<file path="config.mk">
export PLATFORM = ihp-sg13g2
export DESIGN_NAME = ps2_key_cmd
export DESIGN_NICKNAME = d
export VERILOG_FILES = /design/src/rtl/ps2_key_cmd.sv
export SDC_FILE = /design/constraint.sdc
export NUM_CORES = 1
export LEC_CHECK = 0
export ABC_AREA = 1
export BUFFER_PORTS_ARGS = -buffer_cell sg13g2_buf_2
export CORE_MARGIN = 25
export CORE_UTILIZATION = 60
export CTS_CLUSTER_SIZE = 7
export DETAILED_ROUTE_END_ITERATION = 12
export PLACE_DENSITY = 0.93
export SETUP_SLACK_MARGIN = 0.05
export SYNTH_ARGS = -nofsm -noshare
export SYNTH_HDL_FRONTEND = slang
export SYNTH_SLANG_ARGS = --single-unit
</file>
<file path="constraint.sdc">
create_clock -name clk -period 2.5 [get_ports clk]
set_input_delay 0.625 -clock clk [delete_from_list [all_inputs] [get_ports clk]]
set_output_delay 0.625 -clock clk [all_outputs]
set_load 0.005 [all_outputs]
</file>
<file path="src/rtl/ps2_key_cmd.sv">
`default_nettype none
// ============================================================================
// Module   : ps2_key_cmd
// Brief    : PS/2 key events to registered game command pulses, with typematic
//            suppression, left/right/down auto-repeat and player swap routing.
// Revision : 1.0 - initial release
// ============================================================================
module ps2_key_cmd #(
    parameter int REPEAT_DELAY  = 25000000,
    parameter int REPEAT_PERIOD = 5000000,
    parameter int CNT_W         = 25
) (
    input  logic        clk,
    input  logic        rst,
    input  logic [10:0] key_event,
    input  logic        swap,
    output logic        p1_up,
    output logic        p1_down,
    output logic        p1_left,
    output logic        p1_right,
    output logic        p2_up,
    output logic        p2_down,
    output logic        p2_left,
    output logic        p2_right,
    output logic        boom1,
    output logic        boom2,
    output logic        pause,
    output logic        space,
    output logic        reset_req
);

    localparam logic [1:0]       c_S_IDLE   = 2'd0;
    localparam logic [1:0]       c_S_DELAY  = 2'd1;
    localparam logic [1:0]       c_S_REPEAT = 2'd2;
    localparam logic [CNT_W-1:0] c_DLY_LAST = CNT_W'(REPEAT_DELAY - 1);
    localparam logic [CNT_W-1:0] c_PER_LAST = CNT_W'(REPEAT_PERIOD - 1);
    localparam logic [CNT_W-1:0] c_ONE      = CNT_W'(1);

    // Key index: 0 W, 1 A, 2 S, 3 D, 4 P, 5 Space, 6 R, 7 boom1,
    //            8 up, 9 left, 10 down, 11 right, 12 boom2
    logic        w_ext;
    logic        w_brk;
    logic [12:0] w_hit;
    logic [12:0] w_make;
    logic [12:0] w_break;
    logic [12:0] w_pulse;
    logic [12:0] r_held;

    logic [1:0][2:0] w_gmk;
    logic [1:0][2:0] w_gbrk;
    logic [1:0][2:0] w_grep;

    assign w_ext = key_event[9];
    assign w_brk = key_event[8];

    always_comb begin
        w_hit = '0;
        if (key_event[10]) begin
            case (key_event[7:0])
                8'h1D:   w_hit[0]  = !w_ext;
                8'h1C:   w_hit[1]  = !w_ext;
                8'h1B:   w_hit[2]  = !w_ext;
                8'h23:   w_hit[3]  = !w_ext;
                8'h4D:   w_hit[4]  = !w_ext;
                8'h29:   w_hit[5]  = !w_ext;
                8'h2D:   w_hit[6]  = !w_ext;
                8'h16:   w_hit[7]  = !w_ext;
                8'h75:   w_hit[8]  = w_ext;
                8'h6B:   w_hit[9]  = w_ext;
                8'h72:   w_hit[10] = w_ext;
                8'h74:   w_hit[11] = w_ext;
                8'h69:   w_hit[12] = 1'b1;
                default: w_hit     = '0;
            endcase
        end
    end

    // A make is only accepted for a key not already held (typematic filter)
    assign w_make  = w_hit & ~r_held & {13{~w_brk}};
    assign w_break = w_hit & {13{w_brk}};

    always_ff @(posedge clk) begin
        if (rst) begin
            r_held <= '0;
        end else begin
            r_held <= (r_held | w_make) & ~w_break;
        end
    end

    // Repeatable keys per group, ordered {right, down, left}
    assign w_gmk[0]  = w_make[3:1];
    assign w_gmk[1]  = w_make[11:9];
    assign w_gbrk[0] = w_break[3:1];
    assign w_gbrk[1] = w_break[11:9];

    generate
        for (genvar g = 0; g < 2; g++) begin : g_grp
            logic [1:0]       r_state;
            logic [CNT_W-1:0] r_cnt;
            logic [2:0]       r_akey;
            logic             w_restart;
            logic             w_stop;
            logic             w_last;

            assign w_restart = (|w_gmk[g]) &&
                               ((r_state == c_S_IDLE) || (|(w_gmk[g] & ~r_akey)));
            assign w_stop    = (r_state != c_S_IDLE) && (|(w_gbrk[g] & r_akey));
            assign w_last    = ((r_state == c_S_DELAY)  && (r_cnt == c_DLY_LAST)) ||
                               ((r_state == c_S_REPEAT) && (r_cnt == c_PER_LAST));
            // A key change or release in the same cycle wins over a due repeat
            assign w_grep[g] = (w_last && !w_restart && !w_stop) ? r_akey : 3'b000;

            always_ff @(posedge clk) begin
                if (rst) begin
                    r_state <= c_S_IDLE;
                    r_cnt   <= '0;
                    r_akey  <= '0;
                end else if (w_restart) begin
                    r_state <= c_S_DELAY;
                    r_cnt   <= '0;
                    r_akey  <= w_gmk[g];
                end else if (w_stop) begin
                    r_state <= c_S_IDLE;
                    r_cnt   <= '0;
                end else begin
                    case (r_state)
                        c_S_DELAY: begin
                            if (r_cnt == c_DLY_LAST) begin
                                r_state <= c_S_REPEAT;
                                r_cnt   <= '0;
                            end else begin
                                r_cnt <= r_cnt + c_ONE;
                            end
                        end
                        c_S_REPEAT: begin
                            if (r_cnt == c_PER_LAST) begin
                                r_cnt <= '0;
                            end else begin
                                r_cnt <= r_cnt + c_ONE;
                            end
                        end
                        default: begin
                            r_state <= c_S_IDLE;
                            r_cnt   <= '0;
                        end
                    endcase
                end
            end
        end
    endgenerate

    assign w_pulse = w_make | {1'b0, w_grep[1], 5'b00000, w_grep[0], 1'b0};

    // swap=0: WASD -> player 1, arrows -> player 2; swap=1 reverses it
    always_ff @(posedge clk) begin
        if (rst) begin
            p1_up     <= 1'b0;
            p1_down   <= 1'b0;
            p1_left   <= 1'b0;
            p1_right  <= 1'b0;
            p2_up     <= 1'b0;
            p2_down   <= 1'b0;
            p2_left   <= 1'b0;
            p2_right  <= 1'b0;
            boom1     <= 1'b0;
            boom2     <= 1'b0;
            pause     <= 1'b0;
            space     <= 1'b0;
            reset_req <= 1'b0;
        end else begin
            p1_up     <= swap ? w_pulse[8]  : w_pulse[0];
            p1_left   <= swap ? w_pulse[9]  : w_pulse[1];
            p1_down   <= swap ? w_pulse[10] : w_pulse[2];
            p1_right  <= swap ? w_pulse[11] : w_pulse[3];
            p2_up     <= swap ? w_pulse[0]  : w_pulse[8];
            p2_left   <= swap ? w_pulse[1]  : w_pulse[9];
            p2_down   <= swap ? w_pulse[2]  : w_pulse[10];
            p2_right  <= swap ? w_pulse[3]  : w_pulse[11];
            boom1     <= w_pulse[7];
            boom2     <= w_pulse[12];
            pause     <= w_pulse[4];
            space     <= w_pulse[5];
            reset_req <= w_pulse[6];
        end
    end

endmodule
`default_nettype wire

</file>
<file path="ihp-sg13g2_excerpts/config.mk">
# From ihp-sg13g2/config.mk (excerpt)
# The design's config.mk overrides what is set with ?=.
export DONT_USE_CELLS += \
sg13g2_lgcp_1 \
sg13g2_sighold \
sg13g2_slgcp_1 \
sg13g2_dfrbp_2
export IO_PLACER_V ?= Metal2
export IO_PLACER_H ?= Metal3
export MIN_ROUTING_LAYER    ?= Metal2
export MAX_ROUTING_LAYER    ?= Metal5
</file>
<file path="ihp-sg13g2_excerpts/tech.lef">
# From ihp-sg13g2/lef/sg13g2_tech.lef (excerpt)
LAYER Metal2
  TYPE ROUTING ;
  DIRECTION VERTICAL ;
  PITCH 0.48 ;
  WIDTH 0.20 ;
END Metal2
LAYER Metal3
  TYPE ROUTING ;
  DIRECTION HORIZONTAL ;
  PITCH 0.42 ;
  WIDTH 0.20 ;
END Metal3
LAYER Metal4
  TYPE ROUTING ;
  DIRECTION VERTICAL ;
  PITCH 0.48 ;
  WIDTH 0.20 ;
END Metal4
LAYER Metal5
  TYPE ROUTING ;
  DIRECTION HORIZONTAL ;
  PITCH 0.42 ;
  WIDTH 0.20 ;
END Metal5
# From ihp-sg13g2/lef/sg13g2_stdcell.lef (excerpt)
SITE CoreSite
  CLASS CORE ;
  SIZE 0.48 BY 3.78 ;
END CoreSite
</file>
<file path="ihp-sg13g2_excerpts/setRC.tcl">
# From ihp-sg13g2/setRC.tcl (excerpt)
# kohm/um and pF/um, for estimates until the routed wires are extracted.
set_layer_rc -layer Metal2 -resistance 2.53519E-03 -capacitance 1.69121E-04
set_layer_rc -layer Metal3 -resistance 1.54329E-03 -capacitance 1.82832E-04
set_layer_rc -layer Metal4 -resistance 6.31424E-04 -capacitance 1.66454E-04
set_layer_rc -layer Metal5 -resistance 6.84051E-04 -capacitance 8.57431E-05
set_wire_rc -signal -resistance 2.07259E-03 -capacitance 1.73072E-04
set_wire_rc -clock -resistance 2.48603E-03 -capacitance 1.44812E-04
</file>
<file path="ihp-sg13g2_excerpts/cells.lib">
/* An excerpt, not the whole library; the values are those that the flow read. It holds, for a
   selection of cell families, the type with the most instances after synthesis of the first run.
   Some cells of the worst setup path after synthesis of the first run are included. Delay tables
   are given for some arcs of that path. Everything else is left out. */
/* ihp-sg13g2/lib/sg13g2_stdcell_typ_1p20V_25C.lib */
library (sg13g2_stdcell_typ_1p20V_25C) {
  delay_model : table_lookup;
  capacitive_load_unit (1,pf);
  leakage_power_unit : "1pW";
  time_unit : "1ns";
  voltage_unit : "1V";
  nom_temperature : 25;
  nom_voltage : 1.2;
  operating_conditions (sg13g2_stdcell_typ_1p20V_25C) {
    process : 1;
    temperature : 25;
    voltage : 1.2;
  }
  lu_table_template (TIMING_DELAY_7x7ds1) {
    variable_1 : input_net_transition;
    variable_2 : total_output_net_capacitance;
  }
  cell (sg13g2_dfrbpq_1) {
    area : 48.9888;
    cell_leakage_power : 510.516;
    pin (Q) {
      direction : "output";
      function : "IQ";
    }
    pin (CLK) {
      direction : "input";
      capacitance : 0.00276968;
    }
    pin (D) {
      direction : "input";
      capacitance : 0.00141962;
    }
    pin (RESET_B) {
      direction : "input";
      capacitance : 0.00508666;
    }
    ff (IQ,IQN) {
      clear : "RESET_B'";
      clocked_on : "CLK";
      next_state : "D";
    }
  }
  cell (sg13g2_inv_1) {
    area : 5.4432;
    pin (Y) {
      direction : "output";
      function : "!(A)";
      timing () {
        related_pin : "A";
        timing_sense : negative_unate;
        timing_type : combinational;
        cell_rise (TIMING_DELAY_7x7ds1) {
          index_1 ("0.0186, 0.0966, 0.174, 0.3294, 0.6408, 1.263, 2.5074");
          index_2 ("0.001, 0.0234, 0.039, 0.0648, 0.108, 0.18, 0.3");
          values ( \
            "0.0205647, 0.0848969, 0.128137, 0.199515, 0.318905, 0.518173, 0.849492", \
            "0.0398334, 0.127379, 0.172342, 0.243951, 0.363448, 0.563548, 0.894211", \
            "0.0494593, 0.16103, 0.211237, 0.285953, 0.405855, 0.604919, 0.93662", \
            "0.06145, 0.213087, 0.276414, 0.363301, 0.491278, 0.693125, 1.02497", \
            "0.0755205, 0.288689, 0.374069, 0.487653, 0.64212, 0.86334, 1.20383", \
            "0.0904964, 0.386189, 0.508826, 0.663145, 0.869187, 1.1435, 1.52963", \
            "0.103076, 0.507299, 0.680755, 0.904929, 1.19043, 1.56201, 2.05537" \
          );
        }
      }
    }
    pin (A) {
      direction : "input";
      capacitance : 0.00286745;
    }
  }
  cell (sg13g2_nand2_1) {
    area : 7.2576;
    cell_leakage_power : 81.2456;
    pin (Y) {
      direction : "output";
      function : "!(A*B)";
    }
    pin (A) {
      direction : "input";
      capacitance : 0.00288593;
    }
    pin (B) {
      direction : "input";
      capacitance : 0.00297812;
    }
  }
  cell (sg13g2_nand3_1) {
    area : 9.072;
    pin (Y) {
      direction : "output";
      function : "!(A*B*C)";
      timing () {
        related_pin : "A";
        timing_sense : negative_unate;
        timing_type : combinational;
        cell_rise (TIMING_DELAY_7x7ds1) {
          index_1 ("0.0186, 0.0966, 0.174, 0.3294, 0.6408, 1.263, 2.5074");
          index_2 ("0.001, 0.0234, 0.039, 0.0648, 0.108, 0.18, 0.3");
          values ( \
            "0.0256186, 0.0893872, 0.132626, 0.204086, 0.323584, 0.523091, 0.854981", \
            "0.0492942, 0.132368, 0.176997, 0.248766, 0.368561, 0.568178, 0.900278", \
            "0.0610425, 0.166523, 0.216295, 0.290763, 0.410918, 0.610094, 0.942383", \
            "0.0764684, 0.219743, 0.282208, 0.3685, 0.496372, 0.6983, 1.03041", \
            "0.093772, 0.296743, 0.380926, 0.493789, 0.64748, 0.868578, 1.20932", \
            "0.109851, 0.394886, 0.516224, 0.669968, 0.874703, 1.14801, 1.53438", \
            "0.116703, 0.512206, 0.685813, 0.909425, 1.19502, 1.56868, 2.06045" \
          );
        }
      }
    }
    pin (A) {
      direction : "input";
      capacitance : 0.00287977;
    }
    pin (B) {
      direction : "input";
      capacitance : 0.00300949;
    }
    pin (C) {
      direction : "input";
      capacitance : 0.00297917;
    }
  }
  cell (sg13g2_nor2_1) {
    area : 7.2576;
    cell_leakage_power : 82.9235;
    pin (Y) {
      direction : "output";
      function : "!(A+B)";
    }
    pin (A) {
      direction : "input";
      capacitance : 0.00304068;
    }
    pin (B) {
      direction : "input";
      capacitance : 0.00291906;
    }
  }
}
</file>
* The excerpt's cells in the synthesized netlist of the first run *
cells by type
  cell              number  total area (sq um)
  nor2_1            99      718.5
  dfrbpq_1          86      4213.0
  nand2_1           76      551.6
  inv_1             69      375.6
  nand3_1           35      317.5
  other types (19)  197     1943.2
  all cells         562     8119.4

* Worst setup path after synthesis of the first run, arc by arc *
Ideal clock, no wire load.

launch
  path type = input port to flip-flop
  input arrival = 0.6250 ns

arc by arc
  cell      arc       edge in and out  slew at the input (ns)  load capacitance (pF)  arc delay (ns)
  nand2b_1  A_N to Y  fall to fall     0.0000                  0.0112                 0.0984
  nor3_1    C to Y    fall to rise     0.0772                  0.0123                 0.1764
  nand3_1   C to Y    rise to fall     0.1939                  0.0081                 0.1512
  nor2_1    B to Y    fall to rise     0.1029                  0.0088                 0.1103
  nand3_1   A to Y    rise to fall     0.1026                  0.0058                 0.1030
  nand2_1   A to Y    fall to rise     0.0851                  0.0088                 0.0692
  nor2_2    B to Y    rise to fall     0.0601                  0.0232                 0.0682
  nand3_1   A to Y    fall to rise     0.0776                  0.0089                 0.0713
  nor2_1    B to Y    rise to fall     0.0686                  0.0204                 0.0942
  inv_1     A to Y    fall to rise     0.0765                  0.0206                 0.1063
  a21o_1    B1 to X   rise to rise     0.0975                  0.0060                 0.1023
  nor2_1    B to Y    rise to fall     0.0404                  0.0014                 0.0290

end of the path
  arrival time = 1.8047 ns
  required time = 2.3799 ns
  path slack = 0.5752 ns

==> metrics.csv, run 1 <==
stage;metric;value;unit
layout;layout-drive-gt1-share;7.528;%
timing;period_share;83.83;%
outcome;outcome;finished with violations;
flow_run;maxCapViolCount;0;
floorplanning;dieHeight;166.3;um
floorplanning;tap_cells;0;
timing;finalHoldViolCount;0;
timing;rsz0062_at_grt;false;
global_route;antenna_found_initial;0;
layout;fillCellCount;608;
logic_synthesis;ys_seq_area_share;51.89;%
floorplanning;coreArea;13120;sq um
floorplanning;die_width;166.3;um
clock_network;cts-root-buf;buf_4;
logic_synthesis;ys_types;24;
global_route;grt_max_degree;17;
routing;first_pass_iters;5;
timing;slew_violations;0;
timing;fmax;477.2;MHz
floorplanning;rows;30;
global_route;grt_pass1_wl;23.90;mm
timing;finalCriticalPeriod;2.096;ns
place;portBuffers;26;
layout;seq_area;4213;sq um
routing;vias;4083;
routing;via_per_inst;5.800;
global_route;grt_overflow;0;
clock_network;cts_setup_buffers;0;
routing;wl_per_cell;20.30;um
layout;area_delta_synth_final;16.36;%
place;gp_congestion;0.5405;
timing;setup-violations-final;0;
timing;fin_skew;0.004722;ns
routing;first_iter_violations;300;
clock_network;cts_resized;0;
routing;ant_nets;0;
place;hpwl;11.40;mm
logic_synthesis;yosysWarnings;1;
timing;worst_pin_slew;0.3011;ns
worst_setup_path;worst-setup-path-type;primary input to flip-flop;
global_route;grtUsageTotal;7.276;%
layout;antenna_cells;0;
floorplanning;initial_core_util;61.89;%
layout;multi_input_area;3480;sq um
layout;nets;710;
clock_network;numCtsBuffers;17;
clock_network;cts_buffer_depth;2;
clock_network;cts.hold.buffers_added;0;
power_and_ir_drop;p_per_area;293.3;nW/um^2
worst_setup_path;critPathLaunchType;primary input;
logic_synthesis;netlist_area;8119;sq um
logic_synthesis;syn_inst;562;
outcome;violations;fanout limit;
floorplanning;die_area;27670;sq um
routing;metal4WireLength;912;um
routing;post-route-drc-count;0;
worst_setup_path;required;2.71;ns
timing;drv_fanout;1;
clock_network;cts_tree;built;
floorplanning;ios;27;
routing;wl;14.29;mm
power_and_ir_drop;power.total;2771;uW
routing;highest_layer;Metal5;
worst_setup_path;worstSetupEndpointType;flip-flop;
logic_synthesis;syn_avg_cell_area;14.45;sq um
hold_path;worstHoldPathType;flip-flop to flip-flop;
routing;metal2Wirelength;7.561;mm
clock_network;clk_latency;0.33;ns
worst_setup_path;arrival;2.31;ns
clock_network;htreeDepth;4;
logic_synthesis;synth-seq-cells;86;
global_route;first_global_vias;3978;
clock_network;cts_sinks;86;
power_and_ir_drop;peakVddDrop;5.623;mV
layout;mostFrequentLayoutCell;nor2_1;
layout;layout_common_cells;nor2_1 (99), dfrbpq_1 (86), tiehi (86);
timing;setup_tns;0;ns
timing;max-slew-margin-rel;87.99;%
worst_setup_path;crit_fanout;7;
power_and_ir_drop;p_leak;0.2710;uW
clock_network;cts.clk_slew.worst_paths;0.03;ns
routing;wl_metal3;5.801;mm
==> Yosys cell counts <==
library cell / instances / area (sq um)
a21oi_1: 29 / 263.1
dfrbpq_1: 86 / 4213
nand2_1: 76 / 551.6
nor2_2: 3 / 32.66
xor2_1: 3 / 43.55
nand3b_1: 4 / 50.80
xnor2_1: 5 / 72.58
nand3_1: 35 / 317.5
nor2b_1: 13 / 117.9
buf_1: 5 / 36.29
nor4_1: 8 / 87.09
nor3_2: 5 / 81.65
nor2_1: 99 / 718.5
inv_1: 69 / 375.6
o21ai_1: 13 / 117.9
nor3_1: 61 / 553.4
tiehi: 1 / 7.258
a21o_1: 3 / 38.10
nand4_1: 21 / 228.6
and3_1: 1 / 12.70
and2_1: 7 / 63.50
inv_2: 1 / 7.258
nand2b_1: 13 / 117.9
nand2_2: 1 / 10.89
==> final timing paths <==
path,startpoint,end,slack (ns),cells after the start
setup reg to reg,g_grp[0].r_cnt[0],g_grp[0].r_cnt[24],0.43,10
setup / recovery,key_event[7],g_grp[1].r_cnt[2],0.40,14
hold reg to reg,r_held[4],pause,0.25,1
hold / removal,r_held[4],pause,0.25,1
==> state kept, by name (all words and copies together), names as in the netlist, 4 cells and up <==
register,cells
g_grp.r_cnt,50
r_held,13
g_grp.r_state,4
g_grp.r_akey,6
==> final cells by class <==
| cell class | instances | area share, % |
|---|---|---|
| flip-flops and latches | 86 | 44.59 |
| multi-input cells | 400 | 36.84 |
| tie cells | 86 | 6.606 |
| clock buffers | 17 | 4.148 |
| inverters | 70 | 4.052 |
| repair buffers | 35 | 3.188 |
| clock inverters | 10 | 0.5761 |
==> layer usage <==
metal	global-route usage (%)	vias up
Metal5	0	-
Metal4	0.3661	5
Metal3	10.23	177
Metal2	19.61	1778
Metal1	-	2123
==> report_power, final <==
part	switching [uW]	internal, uW
clock	349	494
combinational	44.9	16.6
sequential	0.849	1870
==> stage by stage <==
step                setup slack, ns  area (sq um)  hold slack (ns)  instances  utilization, %
floorplan                    0.5752          8736           0.2319        647               -
finish                       0.4043          9448           0.2510        704           72.02
detailed placement           0.1410          9001           0.2434        677           68.62
CTS                          0.4378          9448           0.2541        704           72.02
global placement             0.2770          9001           0.2404        677           68.62
global route                 0.1640          9448           0.2677        704           72.02
==> kinds of logic after synthesis <==
group / after synthesis / synth area share, %
XOR/XNOR: 8 / 1.430
AO/OA/AOI/OAI: 45 / 5.162
flip-flops: 86 / 51.89
buffers and inverters: 75 / 5.162
other: 1 / 0.08939
AND/OR/NAND/NOR: 347 / 36.27
==> critical path, stage by stage <==
cell and delay, ns:
buf_2 0.06, inv_1 0.05, nand3_1 0.11, nor3_1 0.23
nand4_1 0.25, nor2_1 0.13, nand2b_1 0.10, a21oi_1 0.15
nor2_2 0.12, nand3_1 0.09, nor2_1 0.12, inv_2 0.06
buf_1 0.15, nor3_1 0.07
No activity file was read; power rests on OpenSTA's default activity.
==> run 2: changes to the inputs <==
Settings changed: CORE_UTILIZATION 60 to 54, PLACE_DENSITY 0.93 to 0.88.
Clock period 2.5 ns to 1.87 ns, I/O delays scaled along.
==> metrics.csv, run 2 (synthesis gave the netlist of run 1 again) <==
stage;metric;value;unit;change
floorplanning;die_width;172.6;um;+3.8%
layout;layout_common_cells;nor2_1 (99), tiehi (86), dfrbpq_1 (84);;
hold_path;hold_depth;1;;unchanged
timing;hold_ws;0.2544;ns;+0.003406 ns
routing;wl_per_cell;19.11;um;-5.8%
routing;via_per_inst;5.619;;-3.1%
layout;regMostFlops;g_grp.r_cnt;;
clock_network;numCtsBuffers;17;;unchanged
layout;nets;749;;+5.5%
worst_setup_path;arrival;1.91;ns;-0.40 ns
routing;first_pass_iters;4;;-1
layout;mostFrequentLayoutCell;nor2_1;;
worst_setup_path;worst-setup-path-type;flip-flop to flip-flop;;
timing;worst_pin_slew;0.2462;ns;-0.05491 ns
power_and_ir_drop;peakVddDrop;4.663;mV;-17%
floorplanning;rows;32;;+6.7%
routing;metal4WireLength;690;um;-24%
place;hpwl;11.22;mm;-1.5%
floorplanning;ios;27;;unchanged
timing;setup-violations-final;0;;unchanged
place;place_inst;709;;+4.7%
place;place_area;9252;sq um;+2.8%
routing;wl;14.20;mm;-0.62%
timing;finalCriticalPeriod;1.696;ns;
global_route;first_global_vias;4035;;+1.4%
outcome;violations;fanout limit;;
worst_setup_path;crit_fanout;5;;-2
outcome;outcome;finished with violations;;
layout;layout-drive-gt1-share;8.748;%;+1.2 points
clock_network;clk_latency;0.34;ns;about the same
clock_network;cts.hold.buffers_added;0;;unchanged
routing;wl_metal3;6.220;mm;+7.2%
place;gp_congestion;0.5404;;about the same
layout;antenna_cells;0;;unchanged
layout;multi_input_area;3531;sq um;+1.5%
worst_setup_path;worstSetupEndpointType;flip-flop;;
clock_network;cts_sinks;86;;unchanged
timing;drv_fanout;1;;unchanged
timing;max-slew-margin-rel;90.18;%;+2.2 points
layout;fin_util;66.58;%;-5.4 points
power_and_ir_drop;p_leak;0.3548;uW;+31%
clock_network;cts.clk_slew.worst_paths;0.03;ns;about the same
layout;design_area;9820;sq um;+3.9%
routing;ant_nets;0;;unchanged
routing;first_iter_violations;278;;-7.3%
floorplanning;die_area;29800;sq um;+7.7%
global_route;grt_max_degree;17;;unchanged
floorplanning;dieHeight;172.6;um;+3.8%
floorplanning;initial_core_util;55.06;%;-6.8 points
routing;highest_layer;Metal4;;
hold_path;worstHoldPathType;flip-flop to flip-flop;;
worst_setup_path;required;2.09;ns;-0.62 ns
global_route;grt_overflow;0;;unchanged
power_and_ir_drop;p_per_area;377.8;nW/um^2;+29%
clock_network;cts_tree;built;;
routing;metal2Wirelength;7.290;mm;-3.6%
timing;setup_tns;0;ns;unchanged
flow_run;maxCapViolCount;0;;unchanged
global_route;grtUsageTotal;6.815;%;-0.46 points
timing;period_share;90.70;%;
timing;finalHoldViolCount;0;;unchanged
timing;fmax;589.6;MHz;
timing;slew_violations;0;;unchanged
worst_setup_path;critPathLaunchType;flip-flop;;
global_route;grt_pass1_wl;23.49;mm;-1.7%
routing;vias;4175;;+2.3%
place;portBuffers;26;;unchanged
layout;fin_cells;743;;+5.5%
routing;post-route-drc-count;0;;unchanged
floorplanning;coreArea;14750;sq um;+12%
worst_setup_path;r2r.worst_path.cells;11;;+1
clock_network;htreeDepth;4;;unchanged
clock_network;cts_buffer_depth;2;;unchanged
layout;seq_area;4217;sq um;about the same
clock_network;cts-root-buf;buf_4;;
layout;fillCellCount;718;;+18%
floorplanning;tap_cells;0;;unchanged
layout;top_regs;g_grp.r_cnt (50), r_held (13), g_grp.r_akey (6);;
layout;largest_reg_flops;50;;unchanged
global_route;antenna_found_initial;0;;unchanged
timing;fin_skew;0.003968;ns;-0.0007533 ns
layout;area_delta_synth_final;20.94;%;
==> run 2: critical path, cell delays in order, from the launching register on <==
cell and delay [ns]:
dfrbpq_2 0.21, nand3_1 0.12, nor3_2 0.16, nand4_1 0.20, nor3_2 0.19, nand4_1 0.23, nor3_2 0.15, buf_8 0.11
nand3_1 0.06, nand2_1 0.05, nand2_1 0.05, nor2b_1 0.06
==> run 2: worst paths after layout <==
| path | from | end | slack [ns] |
|---|---|---|---|
| min reg2reg | r_held[6] | reset_req | 0.25 |
| min | r_held[6] | reset_req | 0.25 |
| max reg2reg | g_grp[1].r_cnt[1] | g_grp[1].r_cnt[24] | 0.17 |
| max | g_grp[1].r_cnt[1] | g_grp[1].r_cnt[24] | 0.17 |
==> run 2: area by class of cell <==
class	instances	area share (%)
Multi-Input combinational cell	400	35.96
Sequential cell	86	42.94
Tie cell	86	6.356
Clock buffer	17	3.991
Clock inverter	10	0.5543
Timing Repair Buffer	74	6.301
Inverter	70	3.899
==> run 2: layer usage <==
metal | vias to the layer above | global-route usage (%)
Metal5 | - | 0
Metal1 | 2191 | -
Metal2 | 1830 | 17.21
Metal4 | 0 | 0.03073
Metal3 | 154 | 10.75
==> run 2: timing repair <==
item                                   in CTS  in global routing
resized for setup                           0                  9
setup endpoints to repair                   0                 19
setup buffers                               0                  7
endpoints found under the hold margin       0                  0
==> run 2: per-stage QoR <==
| stage | power [uW] | worst slack, ns |
|---|---|---|
| 3_5_place_dp | 2602 | -0.08484 |
| 3_3_place_gp | 2598 | -0.008242 |
| 4_1_cts | 3732 | 0.1381 |
| 5_1_grt | 3821 | -0.002388 |
| 6_report | 3710 | 0.1738 |
| 2_1_floorplan | 2569 | 0.1027 |
==> run 2: report_power, final <==
group	total (uW)	switching (uW)	internal [uW]
Clock	1130	470	661
Combinational	83.3	59.5	23.7
Sequential	2500	1.52	2490
==> run 3: changes to the inputs <==
Settings changed: CORE_UTILIZATION 54 to 56, CTS_BUF_LIST set to sg13g2_buf_2 sg13g2_buf_4 sg13g2_buf_8, CTS_CLUSTER_SIZE 7 to 8, PLACE_DENSITY 0.88 to 0.8.
==> metrics.csv, run 3 (synthesis gave the netlist of run 1 again) <==
stage;metric;value;unit;change
outcome;outcome;finished with violations;;
outcome;violations;fanout limit;;
global_route;grt_overflow;0;;unchanged
clock_network;htreeDepth;4;;unchanged
worst_setup_path;arrival;1.97;ns;+0.06 ns
worst_setup_path;critPathLaunchType;flip-flop;;
worst_setup_path;cpPeakStageDelay;0.22;ns;about the same
layout;top_regs;g_grp.r_cnt (50), r_held (13), g_grp.r_akey (6);;
global_route;grt_max_degree;17;;unchanged
clock_network;cts-root-buf;buf_4;;
hold_path;hold_end;space;;
floorplanning;coreArea;14010;sq um;-5.0%
place;gp_congestion;0.5100;;-5.6%
power_and_ir_drop;p_leak;0.2912;uW;-18%
routing;post-route-drc-count;0;;unchanged
worst_setup_path;required;2.07;ns;-0.02 ns
clock_network;clk_latency;0.33;ns;about the same
layout;antenna_cells;0;;unchanged
layout;fin_cells;758;;+2.0%
timing;slew_violations;0;;unchanged
global_route;grt_pass1_wl;23.10;mm;-1.7%
floorplanning;tap_cells;0;;unchanged
global_route;first_global_vias;4045;;+0.25%
worst_setup_path;r2r.worst_path.cells;9;;-2
routing;wl_per_cell;18.68;um;-2.2%
place;portBuffers;26;;unchanged
floorplanning;dieHeight;170.4;um;-1.3%
routing;ant_nets;0;;unchanged
timing;drv_fanout;1;;unchanged
place;hpwl;11.00;mm;-2.0%
hold_path;hold_depth;1;;unchanged
hold_path;worstHoldPathType;flip-flop to flip-flop;;
clock_network;numCtsBuffers;17;;unchanged
hold_path;worstHoldStart;r_held[5];;
layout;design_area;9968;sq um;+1.5%
routing;wl;14.16;mm;-0.27%
power_and_ir_drop;peakVddDrop;5.397;mV;+16%
layout;area_delta_synth_final;22.77;%;
clock_network;cts_tree;built;;
timing;period_share;94.24;%;+3.5 points
timing;rsz0062_at_grt;true;;
timing;worst_pin_slew;0.2379;ns;-0.008239 ns
clock_network;cts_buffer_depth;2;;unchanged
layout;layout_common_cells;nor2_1 (97), tiehi (86), dfrbpq_1 (84);;
floorplanning;die_width;170.4;um;-1.3%
place;place_area;9268;sq um;+0.18%
worst_setup_path;path_delay_family;simple AND/OR/NAND/NOR gates;;
timing;finalHoldViolCount;0;;unchanged
worst_setup_path;reg2reg_slack;0.11;ns;-0.07 ns
worst_setup_path;cp_num_buf_inv;1;;unchanged
routing;first_pass_iters;5;;+1
flow_run;maxCapViolCount;0;;unchanged
timing;max-slew-margin-rel;90.51;%;+0.33 points
worst_setup_path;crit_fanout;4;;-1
floorplanning;ios;27;;unchanged
worst_setup_path;path_cells;nand3_1, nor3_2, nand4_1, nor3_2, nand4_1, nor3_2, buf_2, a21oi_2, nor3_2;;
global_route;antenna_found_initial;0;;unchanged
clock_network;cts_sinks;86;;unchanged
routing;vias;4125;;-1.2%
timing;finalCriticalPeriod;1.762;ns;+0.06602 ns
floorplanning;initial_core_util;57.97;%;+2.9 points
worst_setup_path;worstSetupEndpointType;flip-flop;;
worst_setup_path;worst-setup-path-type;flip-flop to flip-flop;;
layout;fin_util;71.18;%;+4.6 points
worst_setup_path;timing.rr.start;g_grp[1].r_cnt[0];;
layout;nets;764;;+2.0%
floorplanning;rows;31;;-3.1%
layout;regMostFlops;g_grp.r_cnt;;
worst_setup_path;critPathLaunch;g_grp[1].r_cnt[0];;
layout;layout-drive-gt1-share;10.29;%;+1.5 points
routing;via_per_inst;5.442;;-3.2%
timing;fmax;567.5;MHz;-3.7%
layout;largest_reg_flops;50;;unchanged
global_route;grtUsageTotal;6.791;%;-0.024 points
timing;fin_skew;0.003804;ns;-0.0001640 ns
place;place_inst;710;;+0.14%
worst_setup_path;cp_slowest_cell;nand4_1;;
timing;setup-violations-final;0;;unchanged
worst_setup_path;r2r-end;g_grp[1].r_cnt[19];;
floorplanning;die_area;29040;sq um;-2.5%
worst_setup_path;cpMostUsedCell;nor3_2;;
routing;first_iter_violations;296;;+6.5%
power_and_ir_drop;p_per_area;371.2;nW/um^2;-1.7%
layout;mostFrequentLayoutCell;nor2_1;;
clock_network;cts.clk_slew.worst_paths;0.03;ns;about the same
[run 3: cell types whose count changed in the layout (fill, tap and decap cells not counted), moves of 3 or more]
cell     change
buf_2        +4
buf_1       +11
nand2_2      +3
nand2_1      -3
[run 3: layout make-up]
type	instances	area, sq um
multi-input cells	400	3573
inverters	70	382.8
tie cells	86	624.2
repair buffers	89	725.8
clock buffers	17	391.9
clock inverters	10	54.43
flip-flops and latches	86	4217
fillers	691	4037
[run 3: timing repair]
item	4_1_cts	5_1_grt
gates resized for setup	0	18
hold buffers	0	0
hold endpoints to repair	0	0
setup buffers	0	22
setup endpoints to repair	0	18
[run 3: report_power, final]
part	internal (uW)	switching [uW]	total (uW)
Combinational	24.0	58.7	82.7
Sequential	2490	1.11	2490
Clock	661	462	1120
Total	3180	522	3700
[run 3: how the worst max path moves through the flow]
stage | end | slack [ns] | cells after the start
after floorplan | g_grp[0].r_cnt[8] | 0.10 | 12
after global placement | g_grp[1].r_cnt[10] | 0.02 | 14
after detailed placement | g_grp[1].r_cnt[16] | -0.02 | 15
after CTS | g_grp[1].r_cnt[22] | 0.09 | 10
after global routing | g_grp[1].r_cnt[19] | -0.09 | 9
final | g_grp[1].r_cnt[19] | 0.11 | 9
[run 3: stage by stage]
step | hold WS [ns] | setup TNS (ns) | setup WS (ns) | power, uW
CTS | 0.2512 | 0 | 0.08564 | 3728
finish | 0.2487 | 0 | 0.1078 | 3700
floorplan | 0.2319 | 0 | 0.1027 | 2569
detailed placement | 0.2407 | -0.07664 | -0.01588 | 2601
global placement | 0.2409 | 0 | 0.02293 | 2599
global route | 0.2553 | -0.2597 | -0.08559 | 3819
[run 3: metal layers]
| metal | wire, um | GRT usage (%) |
|---|---|---|
| Metal2 | 7693 | 17.48 |
| Metal3 | 5899 | 10.47 |
| Metal4 | 569 | 0 |
| Metal5 | 0 | 0 |
